`config.mk`:
```
export PLATFORM = ihp-sg13g2
export DESIGN_NAME = funprof_ctrl
export DESIGN_NICKNAME = d
export VERILOG_FILES = /design/src/rtl/funprof_pkg.sv /design/src/rtl/funprof_call_timer.sv /design/src/rtl/funprof_ctrl.sv
export SDC_FILE = /design/constraint.sdc
export NUM_CORES = 1
export LEC_CHECK = 0
export BUFFER_PORTS_ARGS = -buffer_cell sg13g2_buf_2
export CORE_UTILIZATION = 45
export CTS_BUF_LIST = sg13g2_buf_16
export DETAILED_ROUTE_END_ITERATION = 7
export PLACE_DENSITY = 0.77
export SETUP_SLACK_MARGIN = 0.15
export SLEW_MARGIN = 20
export SYNTH_ARGS = -nofsm -noshare
export SYNTH_HDL_FRONTEND = slang
export SYNTH_SLANG_ARGS = --single-unit
```
`constraint.sdc`:
```
create_clock -name clk -period 1.5 [get_ports clk]
set_input_delay 0.225 -clock clk [delete_from_list [all_inputs] [get_ports clk]]
set_output_delay 0.225 -clock clk [all_outputs]
set_load 0.05 [all_outputs]
```
`src/rtl/funprof_pkg.sv`:
```
// Shared definitions for the function-profiler sequencing controller.
package funprof_pkg;

  localparam int unsigned FUNPROF_ADDR_W  = 32;
  localparam int unsigned FUNPROF_CNT_W   = 32;
  localparam int unsigned FUNPROF_DEPTH_W = 4;

  // Encoding is visible on the state port, so values are fixed.
  typedef enum logic [1:0] {
    ST_IDLE    = 2'd0,
    ST_ARMED   = 2'd1,
    ST_IN_FUNC = 2'd2,
    ST_HALTED  = 2'd3
  } state_e;

endpackage

```
`src/rtl/funprof_call_timer.sv`:
```
// Saturating per-call cycle timer plus longest-call register.
// Only instantiated when FUNPROF_MAX_EN is defined.
module funprof_call_timer #(
  parameter int unsigned CntW = 32
) (
  input  logic            clk_i,
  input  logic            reset_i,
  input  logic            clr_i,     // wipe timer and max
  input  logic            zero_i,    // restart timer (call entry or stop)
  input  logic            run_i,     // controller is inside the function
  input  logic            done_i,    // outermost call ends this cycle
  output logic [CntW-1:0] max_cycles_o
);

  logic [CntW-1:0] timer_q, timer_d;
  logic [CntW-1:0] max_q, max_d;
  logic [CntW-1:0] dur;

  // The ending exit cycle is itself inside the call, hence timer + 1.
  assign dur = (timer_q == '1) ? timer_q : timer_q + CntW'(1);

  // Next-state for timer and longest-call register.
  always_comb begin
    timer_d = timer_q;
    max_d   = max_q;
    if (clr_i || zero_i) begin
      timer_d = '0;
    end else if (run_i && timer_q != '1) begin
      timer_d = timer_q + CntW'(1);
    end
    if (clr_i) begin
      max_d = '0;
    end else if (done_i && dur > max_q) begin
      max_d = dur;
    end
  end

  // State registers with synchronous reset.
  always_ff @(posedge clk_i) begin
    if (reset_i) begin
      timer_q <= '0;
      max_q   <= '0;
    end else begin
      timer_q <= timer_d;
      max_q   <= max_d;
    end
  end

  assign max_cycles_o = max_q;

endmodule

```
`src/rtl/funprof_ctrl.sv`:
```
// Sequencing controller for the function profiler cycle counter.
// Optional feature: define FUNPROF_MAX_EN to build the longest-call timer.
module funprof_ctrl
  import funprof_pkg::*;
#(
  parameter int unsigned ADDR_W  = FUNPROF_ADDR_W,
  parameter int unsigned CNT_W   = FUNPROF_CNT_W,
  parameter int unsigned DEPTH_W = FUNPROF_DEPTH_W
) (
  input  logic               clk,
  input  logic               reset,
  input  logic               start,
  input  logic               stop,
  input  logic               clear,
  input  logic [ADDR_W-1:0]  entry_addr,
  input  logic [ADDR_W-1:0]  exit_addr,
  input  logic [ADDR_W-1:0]  pc,
  input  logic               pc_valid,
  output logic               cnt_enable,
  output logic               cnt_reset,
  output logic [1:0]         state,
  output logic [CNT_W-1:0]   call_count,
  output logic [DEPTH_W-1:0] depth,
  output logic [CNT_W-1:0]   max_cycles,
  output logic               overflow
);

  state_e             state_q, state_d;
  logic [CNT_W-1:0]   call_count_q, call_count_d;
  logic [DEPTH_W-1:0] depth_q, depth_d;
  logic               overflow_q, overflow_d;
  logic               cnt_reset_q, cnt_reset_d;

  logic entry_hit, exit_hit;
  logic stop_acc, start_acc, cmd_acc, wipe;

  assign entry_hit = pc_valid && (pc == entry_addr);
  assign exit_hit  = pc_valid && (pc == exit_addr);

  // Commands that are ignored in the current state do not block PC events.
  assign stop_acc  = stop  && (state_q == ST_ARMED || state_q == ST_IN_FUNC);
  assign start_acc = start && (state_q == ST_IDLE  || state_q == ST_HALTED);
  assign cmd_acc   = clear || stop_acc || start_acc;
  assign wipe      = clear || (start_acc && state_q == ST_IDLE);

  // Next-state: commands by priority, then PC events.
  always_comb begin
    state_d      = state_q;
    call_count_d = call_count_q;
    depth_d      = depth_q;
    overflow_d   = overflow_q;
    cnt_reset_d  = 1'b0;
    if (wipe) begin
      state_d      = clear ? ST_IDLE : ST_ARMED;
      call_count_d = '0;
      depth_d      = '0;
      overflow_d   = 1'b0;
      cnt_reset_d  = 1'b1;
    end else if (stop_acc) begin
      state_d = ST_HALTED;
      depth_d = '0;
    end else if (start_acc) begin
      state_d = ST_ARMED;  // resume from HALTED, stats kept
    end else begin
      unique case (state_q)
        ST_ARMED: begin
          if (entry_hit) begin
            state_d = ST_IN_FUNC;
            depth_d = DEPTH_W'(1);
            if (call_count_q == '1) overflow_d   = 1'b1;
            else                    call_count_d = call_count_q + CNT_W'(1);
          end
        end
        ST_IN_FUNC: begin
          // Exit takes precedence so entry_addr == exit_addr acts as an exit.
          if (exit_hit) begin
            if (depth_q > DEPTH_W'(1)) begin
              depth_d = depth_q - DEPTH_W'(1);
            end else begin
              depth_d = '0;
              state_d = ST_ARMED;
            end
          end else if (entry_hit) begin
            if (depth_q == '1) overflow_d = 1'b1;
            else               depth_d    = depth_q + DEPTH_W'(1);
          end
        end
        default: ;
      endcase
    end
  end

  // State registers with synchronous reset.
  always_ff @(posedge clk) begin
    if (reset) begin
      state_q      <= ST_IDLE;
      call_count_q <= '0;
      depth_q      <= '0;
      overflow_q   <= 1'b0;
      cnt_reset_q  <= 1'b0;
    end else begin
      state_q      <= state_d;
      call_count_q <= call_count_d;
      depth_q      <= depth_d;
      overflow_q   <= overflow_d;
      cnt_reset_q  <= cnt_reset_d;
    end
  end

`ifdef FUNPROF_MAX_EN
  logic timer_zero, timer_run, call_done;

  assign timer_zero = stop_acc || (!cmd_acc && state_q == ST_ARMED && entry_hit);
  assign timer_run  = !cmd_acc && state_q == ST_IN_FUNC;
  assign call_done  = timer_run && exit_hit && depth_q <= DEPTH_W'(1);

  funprof_call_timer #(
    .CntW (CNT_W)
  ) u_call_timer (
    .clk_i        (clk),
    .reset_i      (reset),
    .clr_i        (wipe),
    .zero_i       (timer_zero),
    .run_i        (timer_run),
    .done_i       (call_done),
    .max_cycles_o (max_cycles)
  );
`else
  assign max_cycles = '0;
`endif

  assign cnt_enable = (state_q == ST_IN_FUNC);
  assign cnt_reset  = cnt_reset_q;
  assign state      = state_q;
  assign call_count = call_count_q;
  assign depth      = depth_q;
  assign overflow   = overflow_q;

endmodule

```
==> results of run 1 <==
## cells in the final DEF, fill, tap and decap left out, types with 7 or more instances in the layout
cell / instances
sg13g2_nor4_2: 19
sg13g2_dfrbpq_2: 11
sg13g2_tielo: 32
sg13g2_xnor2_1: 9
sg13g2_dfrbpq_1: 29
sg13g2_nor2b_1: 14
sg13g2_buf_16: 13
sg13g2_buf_2: 144
sg13g2_nand3_1: 15
sg13g2_buf_8: 9
sg13g2_nand4_1: 24
sg13g2_tiehi: 40
sg13g2_nand2_1: 11
sg13g2_inv_1: 15
sg13g2_o21ai_1: 23
sg13g2_nor2_1: 22
sg13g2_a21oi_2: 10
sg13g2_buf_1: 86
sg13g2_xor2_1: 63
sg13g2_a21oi_1: 14
sg13g2_nand2b_1: 7
sg13g2_or3_1: 15
sg13g2_and2_1: 18
## routing by layer
| metal | global-route usage | share of wire | vias to the layer above |
|---|---|---|---|
| Metal5 | 0 | 0 | - |
| Metal2 | 0.260 | 0.56 | 1628 |
| Metal4 | 0.00414 | 0.046 | 0 |
| Metal3 | 0.138 | 0.39 | 118 |
| Metal1 | - | - | 1895 |
## registers in the layout, indices dropped and copies added, names as in the netlist
| signal | flops |
|---|---|
| overflow | 1 |
| state | 2 |
| call_count | 32 |
| depth | 4 |
| cnt_reset | 1 |
## path summary, 6_finish.rpt
kind / endpoint / slack [ns] / from
worst min-delay path: cnt_reset / 0.19 / reset
worst max-delay path: call_count[18] / -0.09 / pc[11]
worst max register to register: call_count[18] / -0.04 / call_count[3]
worst min register to register: overflow / 0.32 / overflow
## cell type report
cell class	instances	area, sq um
tie cells	72	523
flip-flops and latches	40	1980
fillers	567	3460
clock inverters	6	32.7
multi-input cells	300	3600
inverters	10	56.2
clock buffers	9	408
repair buffers	249	2410
## metrics by stage
| stage | hold WS (ns) | utilization | setup WS, ns | cell area (sq um) |
|---|---|---|---|---|
| after floorplan | 0.281 | - | -0.228 | 6400 |
| after global placement | 0.297 | 0.629 | -0.272 | 7840 |
| after detailed placement | 0.304 | 0.629 | -0.330 | 7840 |
| after CTS | 0.183 | 0.700 | -0.0429 | 8720 |
| after global routing | 0.185 | 0.722 | -0.241 | 9010 |
| final | 0.193 | 0.722 | -0.0884 | 9010 |
## logic make-up after synthesis
group / after synthesis / synth area share
other: 2 / 0.00248
AND/OR/NAND/NOR: 172 / 0.300
AO/OA/AOI/OAI: 53 / 0.0876
multiplexers: 3 / 0.00929
buffers and inverters: 64 / 0.0880
XOR/XNOR: 72 / 0.178
flip-flops: 40 / 0.334
## where the power goes
group          switching (mW)  internal (mW)  total (mW)
clock network           0.352          0.882        1.23
registers             0.00195           1.45        1.45
logic                   0.236          0.189       0.425
total                   0.591           2.52        3.11
## what timing repair did
| item | 4_1_cts | 5_1_grt |
|---|---|---|
| setup buffers | 17 | 10 |
| resized for setup | 31 | 23 |
| pin swaps | 32 | 23 |
| setup endpoints to repair | 39 | 39 |
==> out/results.tsv, run 1 <==
metric	value	unit
clock-pin slew on the worst setup and hold paths	0.02	ns
register area share after synthesis	0.334	
count of antenna diodes in the layout	0	
Leakage Power	287	nW
Least-Margin Pin Slew	0.358	ns
remaining antenna violation count after routing	0	
crit path time final	1.59	ns
cell type with the highest aggregate area in the netlist	sg13g2_dfrbpq_1	
clock tree from TritonCTS	done	
Worst path slowest cell	sg13g2_nor4_2	
wire length on Metal3	6510	microns
start-to-end type of the worst setup path	in -> reg	
number of I/O port buffers	142	
largest incremental delay on the critical path	0.19	ns
Hold Crit Depth	2	
deepest level of the CTS H-tree	3	
# setup viols final	29	
top-level I/O count	175	
outcome	finished, violations left	
detailed-routing wirelength on Metal2	9430	microns
relative slew slack	0.857	
non-filler instance count after layout	686	
area of the core region	0.0125	sq mm
post-synthesis instance area	0.00586	sq mm
Row Count	29	
worst hold-check path type	in -> reg	
Synth cell types	35	
post-placement cell count	644	
family with the most delay on the worst path	simple AND/OR/NAND/NOR gates	
post-route setup slack	-0.0884	ns
Buf+Inv Stages, Crit Path	3	
router iterations before antenna repair	6	
total power	3.11	mW
Final Hold Vio Count	0	
flops & latches, synth	40	
number of violations of the max-capacitance limit	0	
via density per instance	5.31	
synth top area cells	sg13g2_dfrbpq_1, sg13g2_xor2_1, sg13g2_buf_1, sg13g2_nand4_1, sg13g2_o21ai_1	
Arrival @ worst endpoint	1.62	ns
TritonCTS Buffers	9	
largest net degree at the start of global routing	9	
vias	3641	
power per unit of standard cell area	346	mW/mm^2
routed wire length	16700	microns
cell breakdown of the critical path	buf_2 -> xor2_1 -> nor4_2 -> nand4_1 -> nor4_2 -> buf_4 -> nand4_1 -> buf_4 -> or3_1 -> a21oi_2	
Nets	784	
DRT iter0 DRCs	176	
area share of the largest cell type after synthesis	0.334	
GRT Residual Overflow	0	
effective utilization at floorplan	0.470	
Post-Syn Area per Cell	14.4	sq um
GRT Total Usage	0.0969	
total Metal4 wirelength after detailed routing	763	microns
Worst EP required	1.53	ns
global-route wire length before repair	24300	microns
unrepaired setup endpoints after global routing	true	
category of the worst setup path launch point	primary input	
clk_skew	0.00435	ns
Die X-Extent	149	microns
number of pins with negative max-slew slack in the final report	0	
fraction of layout instances using a drive strength above 1	0.324	
post-route clock period utilization	1.06	
max-fanout violation count	0	
critical path fanouts, max	8	
f_max	0.630	GHz
number of antenna violations at the first check in global routing	0	
routed len/inst	24.3	microns
placed wire-length estimate	13200	microns
leading cell type by number of instances after synthesis	sg13g2_xor2_1	
violated checks	negative setup slack	
cell count of the worst reg-to-reg path	8	
post-synthesis instance total	406	
Levels on crit path	10	
crit path capture type	register	
count of unresolved DRC violations after routing	0	
via count of the first global-routing pass	3638	
highest ir drop seen on vdd	0.00688	V
tap cell instance count	0	
top cells by instance count after synthesis	sg13g2_xor2_1, sg13g2_buf_1, sg13g2_dfrbpq_1, sg13g2_nand4_1, sg13g2_o21ai_1	
source-to-sink clock delay at the later pin of the worst-skew pair	0.16	ns
die outline height	149	microns
commonest register cell after synthesis	sg13g2_dfrbpq_1	
Die Footprint	0.0222	sq mm
sum of negative setup slack	-1.27	ns
number of buffers inserted for hold repair after clock tree synthesis	0	
routability-driven placement congestion ratio	0.641	
number of buffers on the longest clock path	2	
growth of design area from synthesis to finish	53.7	%
Syn. warnings	1	
cell at the root of the clock tree	sg13g2_buf_16	
number of clock sinks seen by CTS	40	
Note: power is estimated with default switching activity, not from simulation.
==> inputs of run 2 (changes only) <==
SETUP_SLACK_MARGIN = 0.5   (was 0.15)
==> out/results.tsv, run 2 (same netlist as run 1, synthesis figures left out) <==
metric	value	unit	change
outcome	finished, violations left		
violated checks	negative setup slack		
placed wire-length estimate	13200	microns	+0.14%
Nets	772		-1.5%
global-route wire length before repair	25100	microns	+3.0%
combined flip-flop and latch cell area	0.00198	sq mm	about the same
tap cell instance count	0		unchanged
Worst path slowest cell	sg13g2_nor4_2		
flip-flop count of the largest register after layout	32		unchanged
cell area after layout	0.00897	sq mm	-0.44%
power per unit of standard cell area	349	mW/mm^2	+1.0%
Worst EP required	1.53	ns	about the same
area of the core region	0.0125	sq mm	unchanged
Final Hold Vio Count	0		unchanged
Row Count	29		unchanged
worst hold-check path type	in -> reg		
Leakage Power	286	nW	-0.34%
worst reg2reg startpoint	call_count[0]		
DRT iter0 DRCs	255		+45%
clock tree from TritonCTS	done		
placed cell areas	0.00787	sq mm	+0.28%
number of buffers on the longest clock path	2		unchanged
number of buffers inserted for hold repair after clock tree synthesis	0		unchanged
post-placement cell count	643		-0.16%
growth of design area from synthesis to finish	53.1	%	
Least-Margin Pin Slew	0.353	ns	-0.00510 ns
effective utilization at floorplan	0.470		unchanged
filler cell count in the final layout	583		+2.8%
routed wire length	17200	microns	+2.9%
Buf+Inv Stages, Crit Path	3		unchanged
critical path fanouts, max	7		-1
relative slew slack	0.859		+0.00203
unrepaired setup endpoints after global routing	true		
# setup viols final	13		-55%
post-route setup slack	-0.0792	ns	+0.00927 ns
number of antenna violations at the first check in global routing	0		unchanged
cell breakdown of the critical path	buf_16 -> xor2_1 -> nor4_2 -> nand4_1 -> nor4_2 -> buf_2 -> nand4_1 -> buf_4 -> or3_1 -> a21oi_2		
most common cell after layout, fill and taps aside	sg13g2_buf_2		
top-level I/O count	175		unchanged
GRT Residual Overflow	0		unchanged
crit path capture type	register		
post-route clock period utilization	1.05		-0.00618
via count of the first global-routing pass	3685		+1.3%
family with the most delay on the worst path	simple AND/OR/NAND/NOR gates		
crit path time final	1.58	ns	-0.00927 ns
highest ir drop seen on vdd	0.00751	V	+9.2%
remaining antenna violation count after routing	0		unchanged
number of pins with negative max-slew slack in the final report	0		unchanged
routability-driven placement congestion ratio	0.616		-3.9%
number of I/O port buffers	142		unchanged
Die Footprint	0.0222	sq mm	unchanged
largest incremental delay on the critical path	0.23	ns	+0.04 ns
largest net degree at the start of global routing	9		unchanged
number of clock sinks seen by CTS	40		unchanged
number of violations of the max-capacitance limit	0		unchanged
count of antenna diodes in the layout	0		unchanged
Worst setup startpoint	entry_addr[23]		
Die X-Extent	149	microns	unchanged
hold path startpoint	reset		
fraction of layout instances using a drive strength above 1	0.336		+0.0127
TritonCTS Buffers	9		unchanged
count of unresolved DRC violations after routing	0		unchanged
GRT Total Usage	0.101		+0.00436
cell at the root of the clock tree	sg13g2_buf_16		
category of the worst setup path launch point	primary input		
non-filler instance count after layout	675		-1.6%
router iterations before antenna repair	5		-1
Multi-input gate area	0.00361	sq mm	+0.35%
routed len/inst	25.5	microns	+4.6%
via density per instance	5.50		+3.7%
most frequent cells in the layout	sg13g2_buf_2, sg13g2_buf_1, sg13g2_xor2_1		
vias	3714		+2.0%
f_max	0.633	GHz	+0.59%
deepest level of the CTS H-tree	3		unchanged
clock-pin slew on the worst setup and hold paths	0.02	ns	about the same
max-fanout violation count	0		unchanged
start-to-end type of the worst setup path	in -> reg		
clk_skew	0.00317	ns	-0.00117 ns
Arrival @ worst endpoint	1.61	ns	about the same
source-to-sink clock delay at the later pin of the worst-skew pair	0.16	ns	about the same
die outline height	149	microns	unchanged
run 2: routing by layer:
layer / routed length, microns / global-route usage
Metal2: 9540 / 0.273
Metal3: 6670 / 0.144
Metal4: 979 / 0.00269
Metal5: 0 / 0
run 2: area by class of cell:
class,count,area share
multi-input cells,300,0.402
repair buffers,237,0.262
flip-flops and latches,40,0.221
tie cells,72,0.0583
clock buffers,9,0.0455
inverters,10,0.00627
clock inverters,7,0.00425
run 2: metrics by stage:
| step | hold slack, ns | TNS, ns | power [mW] | utilization | setup slack [ns] |
|---|---|---|---|---|---|
| global route | 0.187 | -2.97 | 3.22 | 0.719 | -0.143 |
| finish | 0.192 | -0.347 | 3.13 | 0.719 | -0.0792 |
| floorplan | 0.281 | -2.11 | 1.69 | - | -0.228 |
| global placement | 0.298 | -8.43 | 1.81 | 0.631 | -0.284 |
| CTS | 0.183 | -0.0285 | 3.12 | 0.703 | -0.0162 |
| detailed placement | 0.304 | -9.48 | 1.82 | 0.631 | -0.311 |
run 2: final timing paths:
| check | endpoint | slack [ns] | cells past startpoint |
|---|---|---|---|
| worst min-delay path | cnt_reset | 0.19 | 2 |
| worst max register to register | call_count[20] | -0.01 | 8 |
| worst min register to register | overflow | 0.31 | 2 |
| worst max-delay path | call_count[12] | -0.08 | 10 |
run 2: what timing repair did:
action / in CTS / in global routing
setup buffers: 11 / 5
pin swaps: 40 / 18
setup endpoints to repair: 42 / 43
gates resized for setup: 37 / 20
run 2: report_power, final:
part	switching [mW]	internal, mW	total [mW]
Combinational	0.241	0.193	0.434
Clock	0.359	0.884	1.24
Sequential	0.00223	1.45	1.45
